### config.mk
export PLATFORM = ihp-sg13g2
export DESIGN_NAME = comparator_serial_flat
export DESIGN_NICKNAME = d
export VERILOG_FILES = /design/src/rtl/comparator_serial_pkg.sv /design/src/rtl/comparator_serial_if.sv /design/src/rtl/comparator_serial_chunk_cmp.sv /design/src/rtl/comparator_serial.sv /design/src/flat_wrapper.sv
export SDC_FILE = /design/constraint.sdc
export NUM_CORES = 1
export LEC_CHECK = 0
export BUFFER_PORTS_ARGS = -buffer_cell sg13g2_buf_4
export CORE_MARGIN = 20
export CORE_UTILIZATION = 58
export CTS_CLUSTER_SIZE = 6
export DETAILED_ROUTE_END_ITERATION = 10
export GPL_ROUTABILITY_DRIVEN = 0
export PLACE_DENSITY = 0.9
export SLEW_MARGIN = 20
export SYNTH_ARGS = -nofsm -noshare
export SYNTH_HDL_FRONTEND = slang
export SYNTH_SLANG_ARGS = --single-unit
### constraint.sdc
create_clock -name clk -period 3.55 [get_ports clk]
set_input_delay 0.5325 -clock clk [delete_from_list [all_inputs] [get_ports clk]]
set_output_delay 0.5325 -clock clk [all_outputs]
set_load 0.005 [all_outputs]
### src/rtl/comparator_serial_pkg.sv
// Shared constants for comparator_serial: FSM state encoding and result-flag bit positions.
// Build option: COMPARATOR_SIGNED_CMP_EN (see comparator_serial.sv).
package comparator_pkg;

    localparam logic [1:0] ST_IDLE = 2'd0;
    localparam logic [1:0] ST_CMP  = 2'd1;
    localparam logic [1:0] ST_DONE = 2'd2;

    localparam int FLAG_LT   = 0;
    localparam int FLAG_EQ   = 1;
    localparam int FLAG_GT   = 2;
    localparam int NUM_FLAGS = 3;

    function automatic logic [NUM_FLAGS-1:0] makeFlags(input logic lt, input logic eq, input logic gt);
        logic [NUM_FLAGS-1:0] v;
        v = '0;
        v[FLAG_LT] = lt;
        v[FLAG_EQ] = eq;
        v[FLAG_GT] = gt;
        return v;
    endfunction

endpackage

### src/rtl/comparator_serial_if.sv
// Operand/result handshake bundle for comparator_serial; the producer/consumer side is the master.
interface comparator_serial_if #(
    parameter int WIDTH = 16
);

    logic             in_valid;
    logic             in_ready;
    logic [WIDTH-1:0] a;
    logic [WIDTH-1:0] b;
    logic             out_valid;
    logic             out_ready;
    logic             lt;
    logic             eq;
    logic             gt;

    modport master (
        output in_valid, a, b, out_ready,
        input  in_ready, out_valid, lt, eq, gt
    );

    modport slave (
        input  in_valid, a, b, out_ready,
        output in_ready, out_valid, lt, eq, gt
    );

endinterface

### src/rtl/comparator_serial_chunk_cmp.sv
// Combinational magnitude comparator for one CHUNK-wide slice of the operands.
module chunk_cmp #(
    parameter int CHUNK = 4
) (
    input  logic [CHUNK-1:0] i_a,
    input  logic [CHUNK-1:0] i_b,
    output logic             o_lt,
    output logic             o_eq,
    output logic             o_gt
);

    assign o_lt = (i_a <  i_b);
    assign o_eq = (i_a == i_b);
    assign o_gt = (i_a >  i_b);

endmodule

### src/rtl/comparator_serial.sv
// Serial magnitude comparator: walks the operands CHUNK bits per cycle from the MSB end, exiting early.
// Define COMPARATOR_SIGNED_CMP_EN for two's-complement operands; unsigned otherwise.
module comparator_serial #(
    parameter int WIDTH = 16,
    parameter int CHUNK = 4
) (
    input  logic                 clk,
    input  logic                 rst_n,
    comparator_serial_if.slave   bus
);

    import comparator_pkg::*;

    localparam int N     = WIDTH / CHUNK;
    localparam int IDX_W = (N > 1) ? $clog2(N) : 1;
    localparam logic [IDX_W-1:0] IDX_LAST = IDX_W'(N - 1);

    generate
        if ((CHUNK < 1) || (CHUNK > WIDTH) || ((WIDTH % CHUNK) != 0)) begin : g_bad_cfg
            $error("comparator_serial: WIDTH must be a non-zero multiple of CHUNK");
        end
    endgenerate

    logic [1:0]           r_state;
    logic [WIDTH-1:0]     r_a;
    logic [WIDTH-1:0]     r_b;
    logic [IDX_W-1:0]     r_idx;
    logic [NUM_FLAGS-1:0] r_flags;

    logic [CHUNK-1:0]     w_sel_a;
    logic [CHUNK-1:0]     w_sel_b;
    logic [CHUNK-1:0]     w_op_a;
    logic [CHUNK-1:0]     w_op_b;
    logic                 w_lt;
    logic                 w_eq;
    logic                 w_gt;
    logic                 w_done;

    assign w_sel_a = r_a[int'(r_idx) * CHUNK +: CHUNK];
    assign w_sel_b = r_b[int'(r_idx) * CHUNK +: CHUNK];

`ifdef COMPARATOR_SIGNED_CMP_EN
    // Flipping the sign bit maps two's-complement order onto unsigned order.
    localparam logic [CHUNK-1:0] SIGN_MASK = CHUNK'(1) << (CHUNK - 1);
    assign w_op_a = (r_idx == IDX_LAST) ? (w_sel_a ^ SIGN_MASK) : w_sel_a;
    assign w_op_b = (r_idx == IDX_LAST) ? (w_sel_b ^ SIGN_MASK) : w_sel_b;
`else
    assign w_op_a = w_sel_a;
    assign w_op_b = w_sel_b;
`endif

    chunk_cmp #(
        .CHUNK (CHUNK)
    ) u_chunk_cmp (
        .i_a  (w_op_a),
        .i_b  (w_op_b),
        .o_lt (w_lt),
        .o_eq (w_eq),
        .o_gt (w_gt)
    );

    always_ff @(posedge clk or negedge rst_n) begin
        if (!rst_n) begin
            r_state <= ST_IDLE;
            r_a     <= '0;
            r_b     <= '0;
            r_idx   <= '0;
            r_flags <= '0;
        end else begin
            case (r_state)
                ST_IDLE: begin
                    if (bus.in_valid) begin
                        r_a     <= bus.a;
                        r_b     <= bus.b;
                        r_idx   <= IDX_LAST;
                        r_state <= ST_CMP;
                    end
                end
                ST_CMP: begin
                    if (!w_eq) begin
                        r_flags <= makeFlags(w_lt, 1'b0, w_gt);
                        r_state <= ST_DONE;
                    end else if (r_idx == '0) begin
                        r_flags <= makeFlags(1'b0, 1'b1, 1'b0);
                        r_state <= ST_DONE;
                    end else begin
                        r_idx <= r_idx - IDX_W'(1);
                    end
                end
                ST_DONE: begin
                    if (bus.out_ready) begin
                        r_flags <= '0;
                        r_state <= ST_IDLE;
                    end
                end
                default: begin
                    r_state <= ST_IDLE;
                end
            endcase
        end
    end

    // Outputs decode straight from state so reset clears them without waiting for a clock.
    assign w_done        = (r_state == ST_DONE);
    assign bus.in_ready  = (r_state == ST_IDLE);
    assign bus.out_valid = w_done;
    assign bus.lt        = w_done & r_flags[FLAG_LT];
    assign bus.eq        = w_done & r_flags[FLAG_EQ];
    assign bus.gt        = w_done & r_flags[FLAG_GT];

endmodule

### src/flat_wrapper.sv
// flat-port wrapper written by rule: the top's interface ports become plain ports
module comparator_serial_flat import comparator_pkg::*;
#(
    parameter int WIDTH = 16,
    parameter int CHUNK = 4
)
  (clk, rst_n, bus_in_valid, bus_a, bus_b, bus_out_ready, bus_in_ready, bus_out_valid, bus_lt, bus_eq, bus_gt);
  comparator_serial_if #(.WIDTH(WIDTH)) bus_i ();
  input  logic clk;
  input  logic rst_n;
  input wire logic [$bits(bus_i.in_valid)-1:0] bus_in_valid;
  input wire logic [$bits(bus_i.a)-1:0] bus_a;
  input wire logic [$bits(bus_i.b)-1:0] bus_b;
  input wire logic [$bits(bus_i.out_ready)-1:0] bus_out_ready;
  output wire logic [$bits(bus_i.in_ready)-1:0] bus_in_ready;
  output wire logic [$bits(bus_i.out_valid)-1:0] bus_out_valid;
  output wire logic [$bits(bus_i.lt)-1:0] bus_lt;
  output wire logic [$bits(bus_i.eq)-1:0] bus_eq;
  output wire logic [$bits(bus_i.gt)-1:0] bus_gt;
  assign bus_i.in_valid = bus_in_valid;
  assign bus_i.a = bus_a;
  assign bus_i.b = bus_b;
  assign bus_i.out_ready = bus_out_ready;
  assign bus_in_ready = bus_i.in_ready;
  assign bus_out_valid = bus_i.out_valid;
  assign bus_lt = bus_i.lt;
  assign bus_eq = bus_i.eq;
  assign bus_gt = bus_i.gt;
  comparator_serial #(.WIDTH(WIDTH), .CHUNK(CHUNK)) u_core (.clk(clk), .rst_n(rst_n), .bus(bus_i));
endmodule
==> Yosys cells after proc, flatten, opt, wreduce, memory -nomap -nowiden <==
Cells that the tools add are included.
{ "word_totals": {"word_cells": 42, "in_bits": 36, "output_inout_bits": 5, "ff_bits": 39} }
{ "classes": {"eq_ne": 8, "magnitude_cmp": 2, "mux": 13, "addsub": 1, "bitwise": 3, "shifts": 2, "n_reduce_logical": 8} }
{ "ops": {"columns": ["operator", "n"], "rows": [
  ["indexed part select 16 x 5 -> 4 bit", 2],
  ["2-to-1 mux 2 bit", 7],
  ["2-to-1 mux 3 bit", 3],
  ["!= test 2 bit (second input constant)", 3],
  ["case mux 2 bit (3 select lines)", 1],
  ["case mux 3 bit (2 select lines)", 1],
  ["AND reduction 3 bit", 2],
  ["equality test 4 bit", 1],
  ["greater-than comparator 4 bit", 1],
  ["logical NOT 2 bit", 2],
  ["< comparator 4 bit", 1],
  ["case mux 2 bit (2 select lines)", 1],
  ["AND reduction 4 bit", 1],
  ["nonzero test 2 bit", 2],
  ["bitwise AND 1 bit", 3],
  ["!= test 3 bit (second input constant)", 1],
  ["equality test 2 x 1 -> 1 bit (second input constant)", 1],
  ["equality test 2 bit (second input constant)", 1],
  ["!= test 2 x 1 -> 1 bit (second input constant)", 1],
  ["AND reduction 2 bit", 1],
  ["subtractor 2 x 1 -> 2 bit (second input constant)", 1]
]} }

==> Longest topological paths before layout <==
Gate-level depths: netlist of the first run.
{ "logic_depth": {"ltp_word": 4, "depth_mapped": 7, "mapped_depth_nobuf": 6} }

==> By module <==
A second synthesis of the first run with hierarchy kept.
{ "hier_totals": {"hier_cells": 144, "hier_area_um2": 3452.8} }
{ "modules_own_cells": {"columns": ["module", "cells_each", "n_inst", "area_per_inst_um2"], "rows": [
  ["comparator_serial", 123, 1, 3244.1],
  ["chunk_cmp", 21, 1, 208.7]
]} }

==> Worst setup path after synthesis of the first run <==
OpenSTA, ideal clock, no wires.
{ "synth_path": {"path_type": "reg-to-reg", "from": "register u_core.r_idx[0]", "to": "register u_core.r_flags[0]", "stages_incl_launch_ff": 8, "t_required_ps": 3422, "slack_ps": 2166, "setup_time_ps": 128, "arrival_time_ps": 1256, "cell_sequence": "dfrbpq_1 -> buf_16 -> mux4_1 -> xnor2_1 -> nand4_1 -> o21ai_1 -> nand3_1 -> o21ai_1"} }
{ "synth_between": {"elab_chain_cells": 4, "elab_cells_between_ends": 9} }
{ "synth_rtl": {"columns": ["item", "line", "source"], "rows": [
  ["start: declaration", "comparator_serial.sv:27", "logic [IDX_W-1:0] r_idx;"],
  ["start signal: assignment", "comparator_serial.sv:87", "r_idx <= r_idx - IDX_W'(1);"],
  ["indexed part select 16 x 5 -> 4 bit, on equally long branches", "comparator_serial.sv:39, comparator_serial.sv:40", null],
  ["< comparator 4 bit / equality test 4 bit (equally long branches)", "comparator_serial_chunk_cmp.sv:12, comparator_serial_chunk_cmp.sv:13", null],
  ["2-to-1 mux 3 bit / != test 3 bit (equally long branches)", null, null],
  ["case mux 3 bit (2 select lines) / AND reduction 3 bit (equally long branches)", null, null],
  ["end signal: assignment", "comparator_serial.sv:81", "r_flags <= makeFlags(w_lt, 1'b0, w_gt);"],
  ["end signal: assignment", "comparator_serial.sv:84", "r_flags <= makeFlags(1'b0, 1'b1, 1'b0);"],
  ["end: declaration", "comparator_serial.sv:28", "logic [NUM_FLAGS-1:0] r_flags;"]
]} }
Several ways; a longest one is shown, not always the timed one.
A chain may end at the register's enable or synchronous reset.

==> Worst setup path in the final report of the first run <==
Ends and elaborated chain as after synthesis.

==> flow_metrics.tcl, run 1 <==
set metrics [dict create \
    run_status "finished, final reports clean" \
    io-pin-count 41 \
    ant_nets 0 \
    syn_area_per_cell_um2 25.2 \
    rsz0062_at_grt "no" \
    arrival_ps 1960 \
    synth_sequential_area_ratio_pct 57.4 \
    drtIter0Drc 78 \
    cells_after_synth 132 \
    worst_hold_path.endpoint "u_core.r_flags[2]" \
    worstPathCellList "buf_1, mux4_1, xnor2_1, nand4_1, o21ai_1, nand3_1, o21ai_1" \
    tritoncts.num_buffers 9 \
    drc 0 \
    floorplan.die.height_um 116 \
    chipWidth_um 116 \
    cell_taking_the_most_area_after_synthesis "sg13g2_dfrbpq_1" \
    cp_max_fo 8 \
    synthToLayoutAreaGrowth_pct 21.2 \
    global_route.overflow_total 0 \
    antenna-diode-count 0 \
    max_freq_mhz 533 \
    post_synth_main_area_contributors "sg13g2_dfrbpq_1, sg13g2_mux2_1, sg13g2_mux4_1" \
    peakVddDrop_uv 3950 \
    timing.critical_path.from_type "flip-flop" \
    timing.critical_path.slowest_stage_cell "sg13g2_mux4_1" \
    tritoncts_clock_tree "done" \
    final_hold_viol_count 0 \
    crit_path_category "flip-flop to flip-flop" \
    final_max_slew_viol_count 0 \
    hold_worst_slack_ps 298 \
    cts_htree_levels 3 \
    synth.top_cell.area_share_pct 57.4 \
    layout-drive-gt1-share_pct 26.6 \
    end_kind "flip-flop" \
    most_frequent_cells_in_the_layout "sg13g2_buf_4, sg13g2_dfrbpq_1, sg13g2_mux2_1" \
    cts-root-to-sink-buffers 2 \
    clk_latency_ps 220 \
    holdPathStages 2 \
    dp_hpwl_um 4310 \
    drv_fanout 0 \
    number_of_antenna_violations_at_the_first_check_in_global_routing 0 \
    r2r_slack_ps 1670 \
    cp_required_ps 3630 \
    p_leak_nw 118 \
    first_pass_grt_wire_length_um 8450 \
    total_negative_slack_ps 0 \
    post_synth_design_cell_area_mm2 0.00333 \
    cap_viol_max_count 0 \
    timing.final.setup_violations 0 \
    fp-row-count 19 \
    grt_start_max_net_pins 9 \
    num-nets-final 225 \
    placement.io_buffers 40 \
    postCtsSetupBuffers 0 \
    core_mm2 0.00541 \
    cts_root_buffer "sg13g2_buf_4" \
    power.density_mw_per_mm2 402 \
    initial_cell_density_of_the_core_pct 61.5 \
    worst_path_most_repeated_cell "sg13g2_o21ai_1" \
    dr_total_vias 1178 \
    layout_commonest_cell "sg13g2_buf_4" \
    final_period_minus_worst_setup_slack_ps 1880 \
    tap_cells 0 \
    drt_first_pass_iters 4 \
    post_drt_via_cell_ratio 6.27 \
    yosysWarningCount 1 \
    post_drt_wl_per_cell_um 28.5 \
    synth.net_count 168 \
    n_fill_cell 220 \
    transition_time_of_the_tightest_slew_check_pin_ps 352 \
    worstReg2RegStart "u_core.r_idx[0]" \
    critical_path.max_stage_delay_ps 350 \
    cts.clk_slew.worst_paths_ps 40 \
    synth_cell_type_count 20 \
    worstRegToRegCells 7 \
    grt_pass1_vias 1321 \
    timing.final.crit_share_pct 52.9 \
    tritoncts_num_sinks 39 \
    rr_endpoint "u_core.r_flags[0]" \
    hold_class "flip-flop to flip-flop" \
    clock_skew_ps 3.62 \
    slew-limit-headroom_pct 86.0 \
    cts.repair.resized 0 \
    hold_path_startpoint "u_core.r_flags[2]" \
    postSynthRegisterBits 39 \
    grt_usage_pct 5.86 \
    die_area_mm2 0.0134 \
    cts.hold.buffers_added 0 \
    post-route-util_pct 74.6 \
    finalWirelength_um 5370 \
]
[metrics by stage]
stage               instance area [µm²]  total power [mW]  instances  setup WS (ps)
floorplan                          3330              1.33        132           2170
global placement                   3900              1.43        178           1840
detailed placement                 3900              1.44        178           1720
CTS                                4040              1.63        188           1700
global route                       4040              1.70        188           1550
finish                             4040              1.62        188           1670
[sequential cells by signal, indices dropped and copies added (netlist names)]
signal and flops:
u_core.r_flags 3, u_core.r_b 16, u_core.r_a 16, u_core.r_idx 2
u_core.r_state 2
[critical path, delay by kind of cell (launching register included)]
family	cells	cell delay, ps
simple gates	2	390
mux	1	350
buf+inv	1	330
compound gates	2	320
flops	1	240
xor+xnor	1	90
[cell type report]
type	instances	area (µm²)	area share, %
Multi-Input combinational cell	85	1310	32.5
Sequential cell	39	1910	47.3
Clock buffer	9	131	3.24
Inverter	2	10.9	0.270
Clock inverter	1	5.44	0.135
Timing Repair Buffer	52	668	16.5
[how the worst max path moves through the flow]
stage,startpoint,end,cells after the start
floorplan,u_core.r_idx[0],u_core.r_flags[0],7
global placement,u_core.r_idx[0],u_core.r_flags[0],7
detailed placement,u_core.r_idx[0],u_core.r_flags[0],7
CTS,u_core.r_idx[0],u_core.r_flags[0],7
global route,u_core.r_idx[0],u_core.r_flags[0],7
finish,u_core.r_idx[0],u_core.r_flags[0],7
[cell families (layout without fill, tap and decap cells)]
logic type | after synthesis | in the layout | share of synthesized area, %
AO/OA/AOI/OAI | 13 | 13 | 3.87
XOR/XNOR | 4 | 4 | 1.74
buffers and inverters | 8 | 64 | 3.27
flip-flops | 39 | 39 | 57.4
multiplexers | 40 | 40 | 26.6
AND/OR/NAND/NOR | 28 | 28 | 7.14
[cells in the mapped netlist]
library cell	n
sg13g2_buf_8	1
sg13g2_nand4_1	1
sg13g2_nand2b_1	4
sg13g2_nor2b_1	5
sg13g2_a21oi_1	3
sg13g2_or2_1	1
sg13g2_inv_1	2
sg13g2_buf_1	4
sg13g2_nand2_1	7
sg13g2_nor2_1	4
sg13g2_mux2_1	32
sg13g2_a221oi_1	2
sg13g2_nand3_1	2
sg13g2_buf_16	1
sg13g2_mux4_1	8
sg13g2_and2_1	3
sg13g2_dfrbpq_1	39
sg13g2_or2_2	1
sg13g2_o21ai_1	8
sg13g2_xnor2_1	4
[power by group]
part	switching [mW]	total, mW	internal, mW
clock	0.0913	0.185	0.0935
combinational	0.177	0.479	0.302
sequential	0.0834	0.958	0.874
total	0.352	1.62	1.27
[per-layer routing]
metal   GRT usage (%)  vias up  wire (µm)
Metal5              0        -          0
Metal2           14.8      524       2880
Metal3           9.20       26       2370
Metal1              -      628          -
Metal4          0.141        0        118
(Power assumes the default switching activity.)
==> inputs of run 2 (changes only) <==
--- a/config.mk
+++ b/config.mk
@@ -7,11 +7,11 @@
 export LEC_CHECK = 0
 export BUFFER_PORTS_ARGS = -buffer_cell sg13g2_buf_4
 export CORE_MARGIN = 20
-export CORE_UTILIZATION = 58
+export CORE_UTILIZATION = 54
 export CTS_CLUSTER_SIZE = 6
 export DETAILED_ROUTE_END_ITERATION = 10
 export GPL_ROUTABILITY_DRIVEN = 0
-export PLACE_DENSITY = 0.9
+export PLACE_DENSITY = 0.85
 export SLEW_MARGIN = 20
 export SYNTH_ARGS = -nofsm -noshare
 export SYNTH_HDL_FRONTEND = slang
==> constraint.sdc (replaced) <==
create_clock -name clk -period 1.8 [get_ports clk]
set_input_delay 0.27 -clock clk [delete_from_list [all_inputs] [get_ports clk]]
set_output_delay 0.27 -clock clk [all_outputs]
set_load 0.005 [all_outputs]
==> run 2 against run 1 <==
Effect of this change: non-clock buffer count increased by 2; clock power is 97% higher; clock-buffer cell count unchanged; global-route usage increased by 0.18 points; routed wire length increased by 5.9%; sequential power up 97%; critical endpoint unchanged; largest cell class unchanged.
==> flow_metrics.tcl, run 2 (synthesized netlist as in run 1, its figures left out) <==
set metrics [dict create \
    postCtsSetupBuffers 0 \
    tritoncts_num_sinks 39 \
    transition_time_of_the_tightest_slew_check_pin_ps 234 \
    post-route-util_pct 68.5 \
    first_pass_grt_wire_length_um 8800 \
    cts_htree_levels 3 \
    cts.repair.resized 0 \
    wl_metal3_um 2240 \
    cell_internal_pwr_mw 2.51 \
    cts.clk_slew.worst_paths_ps 40 \
    crit_path_category "flip-flop to flip-flop" \
    metal2_length_um 3350 \
    seqPwrFrac_pct 58.5 \
    clk_latency_ps 220 \
    drc 0 \
    fraction_of_power_consumed_by_combinational_cells_pct 30.2 \
    cts-root-to-sink-buffers 2 \
    worst_path_most_repeated_cell "sg13g2_o21ai_1" \
    timing.critical_path.buf_inv 1 \
    floorplan.die.height_um 119 \
    antenna-diode-count 0 \
    layout-drive-gt1-share_pct 27.4 \
    num-nets-final 227 \
    global_route.overflow_total 0 \
    peakVddDrop_uv 8290 \
    metal4WireLength_um 94 \
    rsz0062_at_grt "no" \
    initial_cell_density_of_the_core_pct 56.3 \
    timing.final.crit_share_pct 90.3 \
    post_drt_wl_per_cell_um 29.9 \
    grt_pass1_vias 1276 \
    power.share.clock_pct 11.3 \
    layout_commonest_cell "sg13g2_buf_4" \
    critical-path-top-delay-family "simple AND/OR/NAND/NOR gates" \
    reg_top3 "u_core.r_a: 16 flops, u_core.r_b: 16 flops, u_core.r_flags: 3 flops" \
    tritoncts_clock_tree "done" \
    final_max_slew_viol_count 0 \
    timing.final.setup_violations 0 \
    tap_cells 0 \
    slew-limit-headroom_pct 90.7 \
    number_of_antenna_violations_at_the_first_check_in_global_routing 0 \
    drtIter0Drc 74 \
    most_frequent_cells_in_the_layout "sg13g2_buf_4, sg13g2_dfrbpq_1, sg13g2_mux2_1" \
    placement.io_buffers 40 \
    cts.hold.buffers_added 0 \
    clock_skew_ps 6.94 \
    power.density_mw_per_mm2 797 \
    timing.critical_path.from_type "flip-flop" \
    synthToLayoutAreaGrowth_pct 21.7 \
    p_sw_mw 0.721 \
    core_mm2 0.00591 \
    post_drt_via_cell_ratio 6.25 \
    max_freq_mhz 616 \
    tritoncts.num_buffers 9 \
    hold_class "primary input to flip-flop" \
    timing.critical_path.slowest_stage_cell "sg13g2_mux4_1" \
    n_fill_cell 248 \
    dp_hpwl_um 4700 \
    cts_root_buffer "sg13g2_buf_4" \
    final_period_minus_worst_setup_slack_ps 1620 \
    end_kind "flip-flop" \
    critical_path.max_stage_delay_ps 310 \
    final_hold_viol_count 0 \
    grt_usage_pct 6.04 \
    worstPathCellList "buf_1, mux4_1, xnor2_1, nand4_1, o21ai_1, nand3_1, o21ai_1" \
    switching_share_pct 22.3 \
    die_area_mm2 0.0140 \
    p_leak_nw 152 \
    finalWirelength_um 5690 \
    total_negative_slack_ps 0 \
    drt_first_pass_iters 4 \
    final.setup.worst_slack_ps 175 \
    cap_viol_max_count 0 \
    dp_worst_setup_slack_ps 201 \
    grt_start_max_net_pins 9 \
    ant_nets 0 \
    fp-row-count 20 \
    drv_fanout 0 \
    chipWidth_um 119 \
    sequential_cell_area_mm2 0.00191 \
    arrival_ps 1710 \
    cp_max_fo 5 \
    multiInputGateArea_mm2 0.00131 \
    cp_required_ps 1890 \
    dr_total_vias 1187 \
    io-pin-count 41 \
    run_status "finished, final reports clean" \
]
[run 2: cell count changes in the layout (fill, tap and decap cells not counted)]
cell and change:
sg13g2_buf_2 +2
[run 2: area by class of cell]
| class | count | area share, % |
|---|---|---|
| Timing Repair Buffer | 54 | 16.9 |
| Clock inverter | 1 | 0.134 |
| Multi-Input combinational cell | 85 | 32.3 |
| Inverter | 2 | 0.269 |
| Clock buffer | 9 | 3.22 |
| Sequential cell | 39 | 47.1 |
[run 2: path summary, 6_finish.rpt]
path,endpoint,slack (ps),cells after the start,start
worst max register to register,u_core.r_flags[0],180,7,u_core.r_idx[0]
worst min register to register,u_core.r_flags[0],300,2,u_core.r_flags[0]
max in group asynchronous,u_core.r_b[11],1090,3,rst_n
worst max-delay path,u_core.r_flags[0],180,7,u_core.r_idx[0]
min in group asynchronous,u_core.r_idx[1],260,1,rst_n
worst min-delay path,u_core.r_a[13],240,2,bus_a[13]
[run 2: through the flow]
stage	cells	hold WS, ps	cell area, µm²	total power, mW
3_5_place_dp	180	291	3920	2.88
4_1_cts	190	230	4050	3.25
6_report	190	238	4050	3.23
2_1_floorplan	132	265	3330	2.62
3_3_place_gp	180	277	3920	2.82
5_1_grt	190	214	4050	3.39
[run 2: worst reg2reg max path, stage by stage (launching register included)]
cell,delay [ps]
sg13g2_dfrbpq_1,220
sg13g2_buf_1,200
sg13g2_mux4_1,310
sg13g2_xnor2_1,110
sg13g2_nand4_1,250
sg13g2_o21ai_1,240
sg13g2_nand3_1,120
sg13g2_o21ai_1,50
[run 2: routing by layer]
metal | vias up | part of all wire (%) | track usage, %
Metal5 | - | 0 | 0
Metal4 | 0 | 1.7 | 0
Metal3 | 20 | 39 | 8.50
Metal2 | 531 | 59 | 16.7
Metal1 | 636 | - | -
[run 2: power groups by stage]
stage / sequential, mW / combinational (mW) / clock [mW]
after detailed placement: 1.91 / 0.974 / 0
after CTS: 1.90 / 0.978 / 0.371
after global routing: 1.93 / 1.05 / 0.405
after global placement: 1.89 / 0.925 / 0
after floorplan: 1.84 / 0.787 / 0
final: 1.89 / 0.975 / 0.365
==> inputs of run 3 (changes only) <==
--- a/config.mk
+++ b/config.mk
@@ -5,13 +5,16 @@
 export SDC_FILE = /design/constraint.sdc
 export NUM_CORES = 1
 export LEC_CHECK = 0
+export ABC_AREA = 1
 export BUFFER_PORTS_ARGS = -buffer_cell sg13g2_buf_4
+export CAP_MARGIN = 20
 export CORE_MARGIN = 20
-export CORE_UTILIZATION = 54
+export CORE_UTILIZATION = 56
 export CTS_CLUSTER_SIZE = 6
 export DETAILED_ROUTE_END_ITERATION = 10
 export GPL_ROUTABILITY_DRIVEN = 0
 export PLACE_DENSITY = 0.85
+export SKIP_CTS_REPAIR_TIMING = 1
 export SLEW_MARGIN = 20
 export SYNTH_ARGS = -nofsm -noshare
 export SYNTH_HDL_FRONTEND = slang
==> run 3 against run 2 <==
Effect of this change: cell area rose by 13%; largest cell class unchanged; area after synthesis rose by 16%; via count rose by 36%; non-clock buffer count rose by 6; critical path type unchanged; clock power rose by 2%; worst hold slack got worse by 1.1 ps; flip-flop and latch count did not move.
==> flow_metrics.tcl, run 3 <==
set metrics [dict create \
    run_status "finished, final reports clean" \
    timing.final.setup_violations 0 \
    peakVddDrop_uv 6180 \
    num-nets-final 334 \
    end_kind "flip-flop" \
    multiInputGateArea_mm2 0.00173 \
    syn_area_per_cell_um2 16.4 \
    worst_hold_path.endpoint "u_core.r_a[4]" \
    dp_hpwl_um 5110 \
    ys.flop_type "sg13g2_dfrbpq_1" \
    rr_endpoint "u_core.r_idx[0]" \
    post_synth_main_area_contributors "sg13g2_dfrbpq_1, sg13g2_mux2_1, sg13g2_nand2_1" \
    dpl.cell_count 287 \
    drv_fanout 0 \
    number_of_antenna_violations_at_the_first_check_in_global_routing 0 \
    cp.depth 11 \
    post-synth-top-count-cell "sg13g2_nand2_1" \
    io-pin-count 41 \
    finalWirelength_um 6360 \
    global_route.overflow_total 0 \
    cells_after_synth 236 \
    p_leak_nw 154 \
    worstRegToRegCells 11 \
    metal2_length_um 3430 \
    timing.critical_path.from_type "flip-flop" \
    antenna-diode-count 0 \
    drtIter0Drc 89 \
    synth-xor-area-share_pct 0 \
    timing.final.crit_share_pct 82.5 \
    tritoncts_clock_tree "done" \
    post_synth_design_cell_area_mm2 0.00388 \
    cts-root-to-sink-buffers 2 \
    layout_commonest_cell "sg13g2_nand2_1" \
    first_pass_grt_wire_length_um 10200 \
    wl_metal3_um 2790 \
    total_negative_slack_ps 0 \
    rsz0062_at_grt "no" \
    finalPower_mw 3.83 \
    floorplan.die.height_um 123 \
    synth.top_cell.area_share_pct 49.3 \
    cell_taking_the_most_area_after_synthesis "sg13g2_dfrbpq_1" \
    timing.critical_path.buf_inv 1 \
    hold_class "primary input to flip-flop" \
    sequential_cell_area_mm2 0.00191 \
    worstPathCellList "buf_1, nand2_1, nand3_1, nand2_1, nand2_1, nand2_2, nor2_2, nand3_1, nand2_2, nand2_1, nand2_1" \
    cp_max_fo 8 \
    final_max_slew_viol_count 0 \
    synthToLayoutAreaGrowth_pct 18.6 \
    final_period_minus_worst_setup_slack_ps 1490 \
    timing.critical_path.slowest_stage_cell "sg13g2_dfrbpq_1" \
    core_mm2 0.00659 \
    synth_common_cells "sg13g2_nand2_1, sg13g2_dfrbpq_1, sg13g2_mux2_1" \
    grt_start_max_net_pins 9 \
    clk_latency_ps 220 \
    crit_path_category "flip-flop to flip-flop" \
    post-route-util_pct 69.7 \
    cap_viol_max_count 0 \
    critical-path-top-delay-family "simple AND/OR/NAND/NOR gates" \
    cts_root_buffer "sg13g2_buf_4" \
    cts.clk_slew.worst_paths_ps 40 \
    synth_comb_area_leader "simple AND/OR/NAND/NOR gates" \
    fraction_of_the_mapped_netlist_area_in_compound_gates_pct 1.68 \
    r2r_slack_ps 310 \
    synth.net_count 272 \
    postSynthRegisterBits 39 \
    synth_simple_gate_area_share_pct 27.9 \
    final_hold_viol_count 0 \
    layout-drive-gt1-share_pct 23.2 \
    yosysWarningCount 1 \
    dr_total_vias 1620 \
    ant_nets 0 \
    arrival_ps 1590 \
    synth_cell_type_count 21 \
    tritoncts.num_buffers 9 \
    clock_skew_ps 4.00 \
    worst_path_most_repeated_cell "sg13g2_nand2_1" \
    most_frequent_cells_in_the_layout "sg13g2_nand2_1, sg13g2_buf_4, sg13g2_dfrbpq_1" \
    synth.mux.area_fraction_pct 15.0 \
    placement.io_buffers 40 \
    max_freq_mhz 673 \
    transition_time_of_the_tightest_slew_check_pin_ps 276 \
    tap_cells 0 \
    drt_first_pass_iters 4 \
    power.density_mw_per_mm2 833 \
    holdPathStages 2 \
    die_area_mm2 0.0152 \
    grt_pass1_vias 1656 \
    fp-row-count 21 \
    critical_path.max_stage_delay_ps 280 \
    drc 0 \
    chipWidth_um 123 \
    cts_htree_levels 3 \
    post_drt_via_cell_ratio 5.45 \
    worstReg2RegStart "u_core.r_idx[0]" \
    cp_required_ps 1900 \
    n_fill_cell 337 \
    slew-limit-headroom_pct 89.0 \
    metal4WireLength_um 143 \
    initial_cell_density_of_the_core_pct 58.8 \
    layout.cells.non_filler 297 \
    highest-signal-layer "Metal4" \
    tritoncts_num_sinks 39 \
    grt_usage_pct 6.06 \
    post_drt_wl_per_cell_um 21.4 \
    synth_sequential_area_ratio_pct 49.3 \
    reg_top3 "u_core.r_a: 16 flops, u_core.r_b: 16 flops, u_core.r_flags: 3 flops" \
    hold_path_startpoint "bus_a[4]" \
]
## run 3: cell types whose count changed after synthesis, moves of 8 or more
cell            change
sg13g2_nand3_1     +14
sg13g2_nand2_1     +64
sg13g2_nor2b_1      +9
sg13g2_inv_1       +12
sg13g2_nand2_2     +14
sg13g2_mux4_1       -8
sg13g2_nor2_1      +10
## run 3: worst register-to-register path, stage by stage, from the launching register on
cell	delay (ps)
sg13g2_dfrbpq_1	280
sg13g2_buf_1	240
sg13g2_nand2_1	110
sg13g2_nand3_1	60
sg13g2_nand2_1	50
sg13g2_nand2_1	50
sg13g2_nand2_2	70
sg13g2_nor2_2	70
sg13g2_nand3_1	220
sg13g2_nand2_2	80
sg13g2_nand2_1	80
sg13g2_nand2_1	50
## run 3: report_power, final
part / total (mW) / internal (mW) / switching [mW]
registers: 1.93 / 1.76 / 0.177
logic: 1.52 / 0.745 / 0.778
clock network: 0.372 / 0.185 / 0.187
total: 3.83 / 2.69 / 1.14
## run 3: final cells by class
cell class	instances	area share [%]
Sequential cell	39	41.6
Multi-Input combinational cell	172	37.6
Timing Repair Buffer	60	15.9
Clock buffer	9	2.84
Inverter	16	2.05
Clock inverter	1	0.118
## run 3: through the flow
step | area, µm² | setup WS [ps] | hold slack, ps
after floorplan | 3880 | 650 | 269
after global placement | 4460 | 441 | 280
after detailed placement | 4460 | 344 | 282
after CTS | 4600 | 327 | 224
after global routing | 4600 | 194 | 212
final | 4600 | 315 | 237
## run 3: logic make-up (layout without fill, tap and decap cells)
| logic type | Yosys count | in the layout |
|---|---|---|
| AND/OR/NAND/NOR | 133 | 133 |
| multiplexers | 32 | 32 |
| buffers and inverters | 25 | 86 |
| flip-flops | 39 | 39 |
| AO/OA/AOI/OAI | 7 | 7 |
## run 3: worst max-delay path by stage
stage | from | end | slack, ps
floorplan | u_core.r_idx[0] | u_core.r_flags[0] | 650
global placement | u_core.r_idx[0] | u_core.r_idx[1] | 440
detailed placement | u_core.r_idx[0] | u_core.r_idx[0] | 340
CTS | u_core.r_idx[0] | u_core.r_idx[0] | 330
global route | u_core.r_idx[0] | u_core.r_idx[0] | 190
finish | u_core.r_idx[0] | u_core.r_idx[0] | 310
## run 3: layer usage
metal   vias to the layer above  GRT usage (%)
Metal2                      698           15.6
Metal3                       18           9.36
Metal1                      904              -
Metal5                        -              0
Metal4                        0         0.0923
